### src/rtl/mu_modmul.sv
// mu_modmul: iterative multiplier with plain and modular (Blakley) modes.
// One coefficient pair per operation, start/done handshake.
module mu_modmul #(
    parameter int WIDTH = 32,
    parameter int CNT_W = $clog2(WIDTH + 1)
) (
    input  logic               clk,
    input  logic               rst,
    input  logic               start,
    input  logic               mode,
    input  logic [WIDTH-1:0]   a,
    input  logic [WIDTH-1:0]   b,
    input  logic [WIDTH-1:0]   m,
    output logic [2*WIDTH-1:0] c,
    output logic               busy,
    output logic               done,
    output logic               err
);

    localparam int W2 = 2 * WIDTH;
    localparam int RW = WIDTH + 2;

    typedef enum logic [1:0] {
        S_IDLE,
        S_COMPUTE,
        S_DONE
    } state_t;

    state_t           state_q, state_d;
    logic [CNT_W-1:0] cnt_q, cnt_d;
    logic             mode_q, mode_d;
    logic [W2-1:0]    opa_q, opa_d;
    logic [WIDTH-1:0] opb_q, opb_d;
    logic [WIDTH-1:0] m_q, m_d;
    logic [W2-1:0]    acc_q, acc_d;
    logic [RW-1:0]    r_q, r_d;
    logic [W2-1:0]    c_q, c_d;
    logic             err_q, err_d;

    logic [W2-1:0]    acc_nxt;
    logic [RW-1:0]    r_dbl;
    logic [RW-1:0]    r_s1;
    logic [RW-1:0]    r_s2;
    logic [RW-1:0]    m_ext;
    logic             op_err;

    // One iteration of each datapath; r stays below m so two subtractions suffice
    always_comb begin
        acc_nxt = acc_q + (opb_q[0] ? opa_q : '0);
        m_ext   = {2'b00, m_q};
        r_dbl   = (r_q << 1) + (opa_q[WIDTH-1] ? {2'b00, opb_q} : '0);
        r_s1    = (r_dbl >= m_ext) ? r_dbl - m_ext : r_dbl;
        r_s2    = (r_s1 >= m_ext) ? r_s1 - m_ext : r_s1;
        op_err  = mode & ((m == '0) | (b >= m));
    end

    // Next-state, operand latching and result capture
    always_comb begin
        state_d = state_q;
        cnt_d   = cnt_q;
        mode_d  = mode_q;
        opa_d   = opa_q;
        opb_d   = opb_q;
        m_d     = m_q;
        acc_d   = acc_q;
        r_d     = r_q;
        c_d     = c_q;
        err_d   = err_q;
        case (state_q)
            S_IDLE, S_DONE: begin
                if (start) begin
                    mode_d = mode;
                    opa_d  = {{WIDTH{1'b0}}, a};
                    opb_d  = b;
                    m_d    = m;
                    acc_d  = '0;
                    r_d    = '0;
                    cnt_d  = CNT_W'(WIDTH);
                    err_d  = op_err;
                    if (op_err) begin
                        state_d = S_DONE;
                        c_d     = '0;
                    end else begin
                        state_d = S_COMPUTE;
                    end
                end else begin
                    state_d = S_IDLE;
                end
            end
            S_COMPUTE: begin
                cnt_d = cnt_q - CNT_W'(1);
                opa_d = opa_q << 1;
                if (mode_q) begin
                    r_d = r_s2;
                end else begin
                    acc_d = acc_nxt;
                    opb_d = opb_q >> 1;
                end
                if (cnt_q == CNT_W'(1)) begin
                    state_d = S_DONE;
                    c_d = mode_q ? {{WIDTH{1'b0}}, r_s2[WIDTH-1:0]}
                                 : acc_nxt;
                end
            end
            default: state_d = S_IDLE;
        endcase
    end

    // State and datapath registers, asynchronously cleared
    always_ff @(posedge clk or negedge rst) begin
        if (!rst) begin
            state_q <= S_IDLE;
            cnt_q   <= '0;
            mode_q  <= 1'b0;
            opa_q   <= '0;
            opb_q   <= '0;
            m_q     <= '0;
            acc_q   <= '0;
            r_q     <= '0;
            c_q     <= '0;
            err_q   <= 1'b0;
        end else begin
            state_q <= state_d;
            cnt_q   <= cnt_d;
            mode_q  <= mode_d;
            opa_q   <= opa_d;
            opb_q   <= opb_d;
            m_q     <= m_d;
            acc_q   <= acc_d;
            r_q     <= r_d;
            c_q     <= c_d;
            err_q   <= err_d;
        end
    end

    assign busy = (state_q == S_COMPUTE);
    assign done = (state_q == S_DONE);
    assign c    = c_q;
    assign err  = err_q;

endmodule

### config.mk
export PLATFORM = asap7
export DESIGN_NAME = mu_modmul
export DESIGN_NICKNAME = d
export VERILOG_FILES = /design/src/rtl/mu_modmul.sv
export SDC_FILE = /design/constraint.sdc
export NUM_CORES = 1
export LEC_CHECK = 0
export ABC_AREA = 0
export BUFFER_PORTS_ARGS = -buffer_cell BUFx4_ASAP7_75t_R
export CAP_MARGIN = 40
export CORE_ASPECT_RATIO = 1.25
export CORE_MARGIN = 1.5
export CORE_UTILIZATION = 29
export CORNER = TC
export DETAILED_ROUTE_END_ITERATION = 10
export GPL_TIMING_DRIVEN = 0
export PLACE_DENSITY_LB_ADDON = 0.15
export SYNTH_ARGS = -nofsm -noshare
export SYNTH_HDL_FRONTEND = slang
export SYNTH_SLANG_ARGS = --single-unit
export TNS_END_PERCENT = 50
### constraint.sdc
# times in ps, capacitances in fF
create_clock -name clk -period 1469 [get_ports clk]
set_clock_uncertainty 15 [all_clocks]
set_input_delay 293.8 -clock clk [delete_from_list [all_inputs] [get_ports clk]]
set_output_delay 293.8 -clock clk [all_outputs]
set_load 2 [all_outputs]
==> key figures, run 1 <==
Yosys
  – Yosys warnings: 1
  – Area leader, netlist: DFFASRHQNx1
  – Post-synthesis cell area: 465 µm²
  – Flops & latches, synth: 299
  – Asr flop ratio synth: 100%
  – Post-synth top cells: AO21x1, DFFASRHQNx1, INVx1, NOR2x1, XNOR2x2
  – Most used DFF post-synth: DFFASRHQNx1
  – Post-synthesis cell type count: 51
  – Synth top area share: 24.4%
  – Cell with the most instances after synthesis: AO21x1
  – Syn avg cell area: 0.128 µm²
  – Seq/Total Area, Yosys: 24.4%
  – Synth Instances: 3644
  – Synth area leaders: DFFASRHQNx1, XNOR2x2, AO21x1, NOR2x1, AND2x2

Worst setup path
  – Crit path max-delay family: compound AO/OA/AOI/OAI gates
  – CP Max Fanout: 37
  – Crit path buffers/inverters: 10
  – CP max stage delay: 59 ps
  – Worst endpoint required time: 1520 ps
  – Crit path launch: opa_q[31]$_DFFE_PN0P_
  – Cell mode on critical path: BUFx6f
  – Critical path's slowest cell: DFFASRHQNx1
  – Worst R2R Start: opa_q[31]$_DFFE_PN0P_
  – CP startpoint kind: register
  – Critical Path Stages: 38
  – R2R setup slack: 60 ps
  – Crit end category: register
  – R2R depth: 38
  – Crit path arrival time: 1460 ps
  – Setup CP Type: register to register
  – Worst reg2reg path endpoint: c[14]$_DFFE_PN0P_

Clocking
  – Root buffer cell: BUFx16f
  – Clock slew at reported path FFs: 18 ps
  – # hold bufs at CTS: 0
  – H-Tree Depth: 1
  – Total CTS buffers: 22
  – Clk buf depth: 3
  – Sink Count: 299
  – CTS tree: done
  – Clock latency on the worst-skew pair: 88 ps

Die
  – Row cnt: 165
  – Die Span Y: 47.8 µm
  – Die area: 1850 µm²
  – Core box area: 1590 µm²
  – Ports: 167
  – Die X: 38.8 µm
  – Initial Util: 29.2%

Global routing
  – Vias in the first global route: 32.5k
  – GRT Util Overall: 10.4%
  – Largest net degree at the start of global routing: 103
  – Grt ovf: 0
  – First-pass GRT wire length: 23.0 mm

Layout
  – Fin nets: 4234
  – Antenna Diode Count: 0
  – Share of layout cells above drive strength 1: 37.2%
  – Layout area overhead: 11.9%
  – Final core occ: 32.7%

Detailed routing
  – DR WL/cell: 3.67 µm
  – First drt pass iteration count: 5
  – Iteration-0 DRC Markers: 710
  – Detailed Route WL: 16.7 mm
  – Via Count: 37.8k
  – Antenna-violating nets left: 0
  – Residual DRC count: 0
  – Vias per cell: 8.28

Timing
  – Tmin final: 1409 ps
  – Final-report hold violation count: 0
  – Slew Viols, Final: 0
  – RSZ-0062 raised after global routing: yes
  – Endpoints failing setup: 0
  – Slew @ Worst Pin: 288 ps
  – Final worst path period share: 95.9%
  – Slew headroom: 9.97%
  – Fmax: 0.710 GHz

Job
  – Max-cap violations: 0

Min path
  – Hold crit path type: register to register
  – Hold path depth: 1
  – Worst Hold Endpoint: err$_DFFE_PN0P_
  – Hold Startpoint: err$_DFFE_PN0P_

Run status
  – Outcome: finished clean

Placed design
  – HPWL after DPL: 13.9 mm
  – Gpl congestion: 0.611
  – Port Buffer Count: 166
## cells by family (layout without fill, tap and decap cells)
kind of cell	Yosys count	in the layout	synth area share [%]
simple gates	1259	1259	25.3
compound gates	1111	1111	29.2
buf+inv	548	751	6.99
xor+xnor	326	326	11.3
flops	299	299	24.4
fa+ha+maj	100	100	2.90
other cells	1	299	0.00941
## registers in the layout, summed over array words and instances, names as in the netlist
| name | count |
|---|---|
| acc_q | 64 |
| c | 64 |
| opa_q | 64 |
| r_q | 33 |
| m_q | 32 |
| opb_q | 32 |
| cnt_q | 6 |
| state_q | 2 |
| err | 1 |
| mode_q | 1 |
## timing repair
action / 4_1_cts / 5_1_grt
setup buffers: 1 / 2
gates resized for setup: 10 / 4
endpoints found under the setup margin: 81 / 53
pin swaps: 2 / 4
## routing by layer
metal / wire (µm) / vias to the layer above / share of wire [%] / global-route usage [%]
M7: 0 / - / 0 / 0
M6: 0 / 0 / 0 / 0
M5: 387 / 0 / 2.3 / 1.62
M4: 994 / 173 / 5.9 / 1.58
M3: 9050 / 1704 / 54 / 24.3
M2: 6280 / 22400 / 38 / 22.4
M1: - / 13500 / - / -
## worst max-delay path by stage
stage,endpoint,slack (ps)
global placement,c[10]$_DFFE_PN0P_,-202
floorplan,c[10]$_DFFE_PN0P_,137
detailed placement,c[10]$_DFFE_PN0P_,-201
finish,c[14]$_DFFE_PN0P_,60
CTS,c[10]$_DFFE_PN0P_,0.5
global route,c[14]$_DFFE_PN0P_,-7
## cell type report
class	count	area, µm²
Buffer	247	19.3
Sequential cell	299	113
Clock buffer	29	10.4
Multi-Input combinational cell	2796	319
Inverter	292	12.8
Tie cell	299	13.1
Clock inverter	11	1.60
Timing Repair Buffer	172	18.6
Fill cell	7910	1070
Tap cell	413	12.0
## placed cells by master (no fill, tap or decap), types with 100 or more instances in the layout
cell type,count
NOR2x1,250
NAND2x1,191
AO21x1,308
OA21x2,112
BUFx4,165
TIEHIx1,299
DFFASRHQNx1,299
OA211x2,100
OAI21x1,109
INVx1,292
OR2x2,131
AND2x2,216
AOI21x1,114
OR3x1,124
XNOR2x2,246
AND3x1,148
BUFx2,223
## through the flow
| stage | std cells | setup WS, ps | hold WS (ps) | TNS (ps) | instance area (µm²) |
|---|---|---|---|---|---|
| global route | 4558 | -6.56 | 43.2 | -6.56 | 520 |
| finish | 4558 | 59.8 | 41.5 | 0 | 520 |
| global placement | 4521 | -202 | 41.9 | -10630 | 507 |
| CTS | 4559 | 0.478 | 42.2 | 0 | 520 |
| floorplan | 3942 | 137 | 39.8 | 0 | 478 |
| detailed placement | 4524 | -201 | 42.3 | -10477 | 508 |
Power of run 1 is not shown: default switching activity piles up to over one toggle a cycle in this logic, so the estimate is an artifact.
==> inputs of run 2 (changes only) <==
--- a/config.mk
+++ b/config.mk
@@ -15,6 +15,8 @@
 export DETAILED_ROUTE_END_ITERATION = 10
 export GPL_TIMING_DRIVEN = 0
 export PLACE_DENSITY_LB_ADDON = 0.15
+export RECOVER_POWER = 100
+export SKIP_LAST_GASP = 1
 export SYNTH_ARGS = -nofsm -noshare
 export SYNTH_HDL_FRONTEND = slang
 export SYNTH_SLANG_ARGS = --single-unit
==> key figures, run 2 (synthesis results as in run 1) <==
Layout
  – Commonest non-fill, non-tap cell in the layout: AO21x1
  – Antenna Diode Count: 0
  – Layout area overhead: 11.6%
  – Fillers: 7915
  – Final core occ: 32.6%
  – Most frequent cells in the layout: AO21x1, DFFASRHQNx1, TIEHIx1
  – Fin nets: 4234
  – Share of layout cells above drive strength 1: 37.2%

Clocking
  – H-Tree Depth: 1
  – CTS tree: done
  – Total CTS buffers: 22
  – Clock slew at reported path FFs: 18 ps
  – Root buffer cell: BUFx16f
  – Sink Count: 299
  – Clock latency on the worst-skew pair: 89 ps
  – Clk buf depth: 3
  – # hold bufs at CTS: 0

Detailed routing
  – Vias per cell: 8.27
  – DR WL M4: 990 µm
  – Iteration-0 DRC Markers: 763
  – First drt pass iteration count: 4
  – M2 WL: 6.28 mm
  – Via Count: 37.7k
  – Detailed Route WL: 16.7 mm
  – Antenna-violating nets left: 0
  – DR WL/cell: 3.67 µm
  – Residual DRC count: 0
  – WL M3: 9.07 mm

Placed design
  – HPWL after DPL: 13.9 mm
  – Port Buffer Count: 166
  – Gpl congestion: 0.611
  – Pre-CTS setup slack: -201 ps

Min path
  – Hold crit path type: register to register

Timing
  – Final worst path period share: 96.0%
  – Fmax: 0.709 GHz
  – Tmin final: 1410 ps
  – Slew Viols, Final: 281
  – Endpoints failing setup: 0
  – Setup WS post-layout: 59.4 ps
  – Slew headroom: -64.4%
  – Final-report hold violation count: 0
  – TNS Setup: 0 ps
  – RSZ-0062 raised after global routing: yes
  – Slew @ Worst Pin: 526 ps

Die
  – Die Span Y: 47.8 µm
  – Core box area: 1590 µm²
  – Ports: 167
  – Initial Util: 29.2%
  – Die X: 38.8 µm
  – Row cnt: 165
  – Die area: 1850 µm²

Worst setup path
  – CP startpoint kind: register
  – Critical path's slowest cell: DFFASRHQNx1
  – Cell mode on critical path: BUFx6f
  – Worst endpoint required time: 1520 ps
  – CP max stage delay: 60 ps
  – CP Max Fanout: 37
  – R2R setup slack: 59 ps
  – Crit end category: register
  – Crit path buffers/inverters: 10
  – Crit path max-delay family: compound AO/OA/AOI/OAI gates
  – Setup CP Type: register to register
  – Crit path arrival time: 1461 ps

Job
  – Max-cap violations: 1

Run status
  – Violated checks: capacitance limit, slew limit
  – Outcome: finished with violations

Global routing
  – GRT Util Overall: 10.4%
  – First-pass GRT wire length: 23.0 mm
  – Vias in the first global route: 32.5k
  – Largest net degree at the start of global routing: 103
  – Grt ovf: 0
run 2: cell count changes in the layout (fill, tap and decap cells not counted):
cell	delta
BUFx24	-3
BUFx2	+5
BUFx3	-1
BUFx10	-1
run 2: cell type report:
class | count | area, µm² | share of cell area (%)
clock inverters | 11 | 1.60 | 0.309
well taps | 413 | 12.0 | 2.32
plain buffers | 247 | 19.2 | 3.71
tie cells | 299 | 13.1 | 2.52
clock buffers | 29 | 10.4 | 2.00
repair buffers | 172 | 17.4 | 3.35
flip-flops and latches | 299 | 113 | 21.8
multi-input cells | 2796 | 319 | 61.5
inverters | 292 | 12.8 | 2.46
run 2: timing repair:
action | 4_1_cts | 5_1_grt
pin swaps | 2 | 4
resized for setup | 9 | 5
setup buffers | 1 | 2
setup endpoints to repair | 81 | 55
run 2: final timing paths:
kind                                             from               endpoint  depth (start not counted)
worst max-delay path            opa_q[31]$_DFFE_PN0P_      c[14]$_DFFE_PN0P_                         38
worst min-delay path                  err$_DFFE_PN0P_        err$_DFFE_PN0P_                          1
worst max register to register  opa_q[31]$_DFFE_PN0P_      c[14]$_DFFE_PN0P_                         38
worst min register to register        err$_DFFE_PN0P_        err$_DFFE_PN0P_                          1
max in group asynchronous                         rst  opa_q[25]$_DFFE_PN0P_                          2
min in group asynchronous                         rst  opa_q[57]$_DFFE_PN0P_                          1
run 2: through the flow:
step | cells | instance area (µm²) | hold slack (ps)
2_1_floorplan | 3942 | 478 | 39.8
3_3_place_gp | 4521 | 507 | 41.9
3_5_place_dp | 4524 | 508 | 42.3
4_1_cts | 4559 | 520 | 42.2
5_1_grt | 4558 | 519 | 43.2
6_report | 4558 | 519 | 41.5
run 2: layer usage:
layer  GRT usage (%)  part of all wire, %
M2              22.4                   38
M3              24.3                   54
M4              1.58                  5.9
M5              1.62                  2.3
M6                 0                    0
M7                 0                    0
Power of run 2 is left out for the same reason.
==> inputs of run 3 (changes only) <==
--- a/config.mk
+++ b/config.mk
@@ -9,7 +9,6 @@
 export BUFFER_PORTS_ARGS = -buffer_cell BUFx4_ASAP7_75t_R
 export CAP_MARGIN = 40
 export CORE_ASPECT_RATIO = 1.25
-export CORE_MARGIN = 1.5
 export CORE_UTILIZATION = 29
 export CORNER = TC
 export DETAILED_ROUTE_END_ITERATION = 10
==> key figures, run 3 (synthesis results as in run 1) <==
Global routing
  – Vias in the first global route: 32.5k
  – GRT Util Overall: 10.9%
  – Largest net degree at the start of global routing: 100
  – Grt ovf: 0
  – First-pass GRT wire length: 22.9 mm

Worst setup path
  – Crit path arrival time: 1480 ps
  – Critical path's slowest cell: BUFx3
  – Crit end category: register
  – CP startpoint kind: register
  – Worst endpoint required time: 1523 ps
  – CP Max Fanout: 37
  – CP max stage delay: 80 ps
  – Setup CP Type: register to register
  – Cell mode on critical path: OA211x2

Detailed routing
  – Top Metal Used: M5
  – WL M3: 9.13 mm
  – M2 WL: 6.11 mm
  – Iteration-0 DRC Markers: 841
  – First drt pass iteration count: 4
  – Detailed Route WL: 16.7 mm
  – Via Count: 37.9k
  – DR WL/cell: 3.66 µm
  – Residual DRC count: 0
  – DR WL M4: 1.06 mm
  – Antenna-violating nets left: 0
  – Vias per cell: 8.31

Timing
  – Final worst path period share: 97.1%
  – Slew Viols, Final: 244
  – Slew @ Worst Pin: 516 ps
  – Fmax: 0.701 GHz
  – Tmin final: 1426 ps
  – RSZ-0062 raised after global routing: no
  – Final-report hold violation count: 0
  – Slew headroom: -61.3%
  – Endpoints failing setup: 0

Clocking
  – H-Tree Depth: 1
  – Sink Count: 299
  – Root buffer cell: BUFx16f
  – Clock latency on the worst-skew pair: 89 ps
  – Clk buf depth: 3
  – Clock slew at reported path FFs: 20 ps
  – CTS tree: done
  – Total CTS buffers: 21
  – # hold bufs at CTS: 0

Run status
  – Violated checks: capacitance limit, slew limit
  – Outcome: finished with violations

Layout
  – Share of layout cells above drive strength 1: 37.1%
  – Fillers: 7985
  – Most frequent cells in the layout: AO21x1, DFFASRHQNx1, TIEHIx1
  – Fin nets: 4235
  – Layout area overhead: 11.4%
  – Area of the multi-input gates: 319 µm²
  – Commonest non-fill, non-tap cell in the layout: AO21x1
  – Sequential Area: 113 µm²
  – Post-route non-filler standard cell count: 4557
  – Antenna Diode Count: 0

Placed design
  – Gpl congestion: 0.602
  – Dpl cells: 4524
  – HPWL after DPL: 13.8 mm
  – Port Buffer Count: 166

Job
  – Max-cap violations: 1

Die
  – Initial Util: 29.2%
  – Die Span Y: 46.8 µm
  – Die area: 1770 µm²
  – Die X: 37.8 µm
  – Ports: 167
  – Core box area: 1590 µm²
  – Row cnt: 165

Min path
  – Hold crit path type: register to register
-- run 3: metal layers --
metal	up-vias	global-route usage (%)
M1	13500	-
M2	22500	23.0
M3	1734	25.6
M4	199	1.95
M5	0	1.65
M6	0	0
M7	-	0
-- run 3: per-stage QoR --
stage | hold slack [ps] | cell area (µm²) | utilization, % | setup slack (ps) | TNS (ps)
floorplan | 39.8 | 478 | - | 137 | 0
global placement | 42.4 | 507 | 31.8 | -201 | -10334
detailed placement | 43.3 | 508 | 31.9 | -197 | -10083
CTS | 43.4 | 519 | 32.6 | -0.586 | -1.10
global route | 44.6 | 518 | 32.5 | 8.18 | 0
finish | 43.5 | 518 | 32.5 | 43.1 | 0
-- run 3: critical path, delay by kind of cell, from the launching register on --
family          cells  cell delay, ps
compound gates     14             497
simple gates       11             411
buf+inv             7             244
fa+ha+maj           2              69
flops               1              60
xor+xnor            1              33
-- run 3: path summary, 6_finish.rpt --
| check | startpoint | end | slack (ps) | cells past startpoint |
|---|---|---|---|---|
| hold / removal | c[17]$_DFFE_PN0P_ | c[17]$_DFFE_PN0P_ | 44 | 1 |
| min in group asynchronous | rst | c[56]$_DFFE_PN0P_ | 223 | 1 |
| max in group asynchronous | rst | c[21]$_DFFE_PN0P_ | 884 | 2 |
| setup reg to reg | opa_q[31]$_DFFE_PN0P_ | c[14]$_DFFE_PN0P_ | 43 | 35 |
| setup / recovery | opa_q[31]$_DFFE_PN0P_ | c[14]$_DFFE_PN0P_ | 43 | 35 |
| hold reg to reg | c[17]$_DFFE_PN0P_ | c[17]$_DFFE_PN0P_ | 44 | 1 |
-- run 3: layout make-up --
cell class | count | area share, %
well taps | 413 | 2.33
flip-flops and latches | 299 | 21.9
tie cells | 299 | 2.53
clock inverters | 8 | 0.163
inverters | 292 | 2.47
plain buffers | 246 | 3.68
clock buffers | 29 | 1.93
multi-input cells | 2796 | 61.6
repair buffers | 175 | 3.41
-- run 3: what timing repair did --
| action | CTS | global route |
|---|---|---|
| pin swaps | 2 | 5 |
| endpoints found under the setup margin | 80 | 52 |
| setup buffers | 1 | 5 |
| gates resized for setup | 9 | 4 |
Power of run 3 is left out for the same reason.
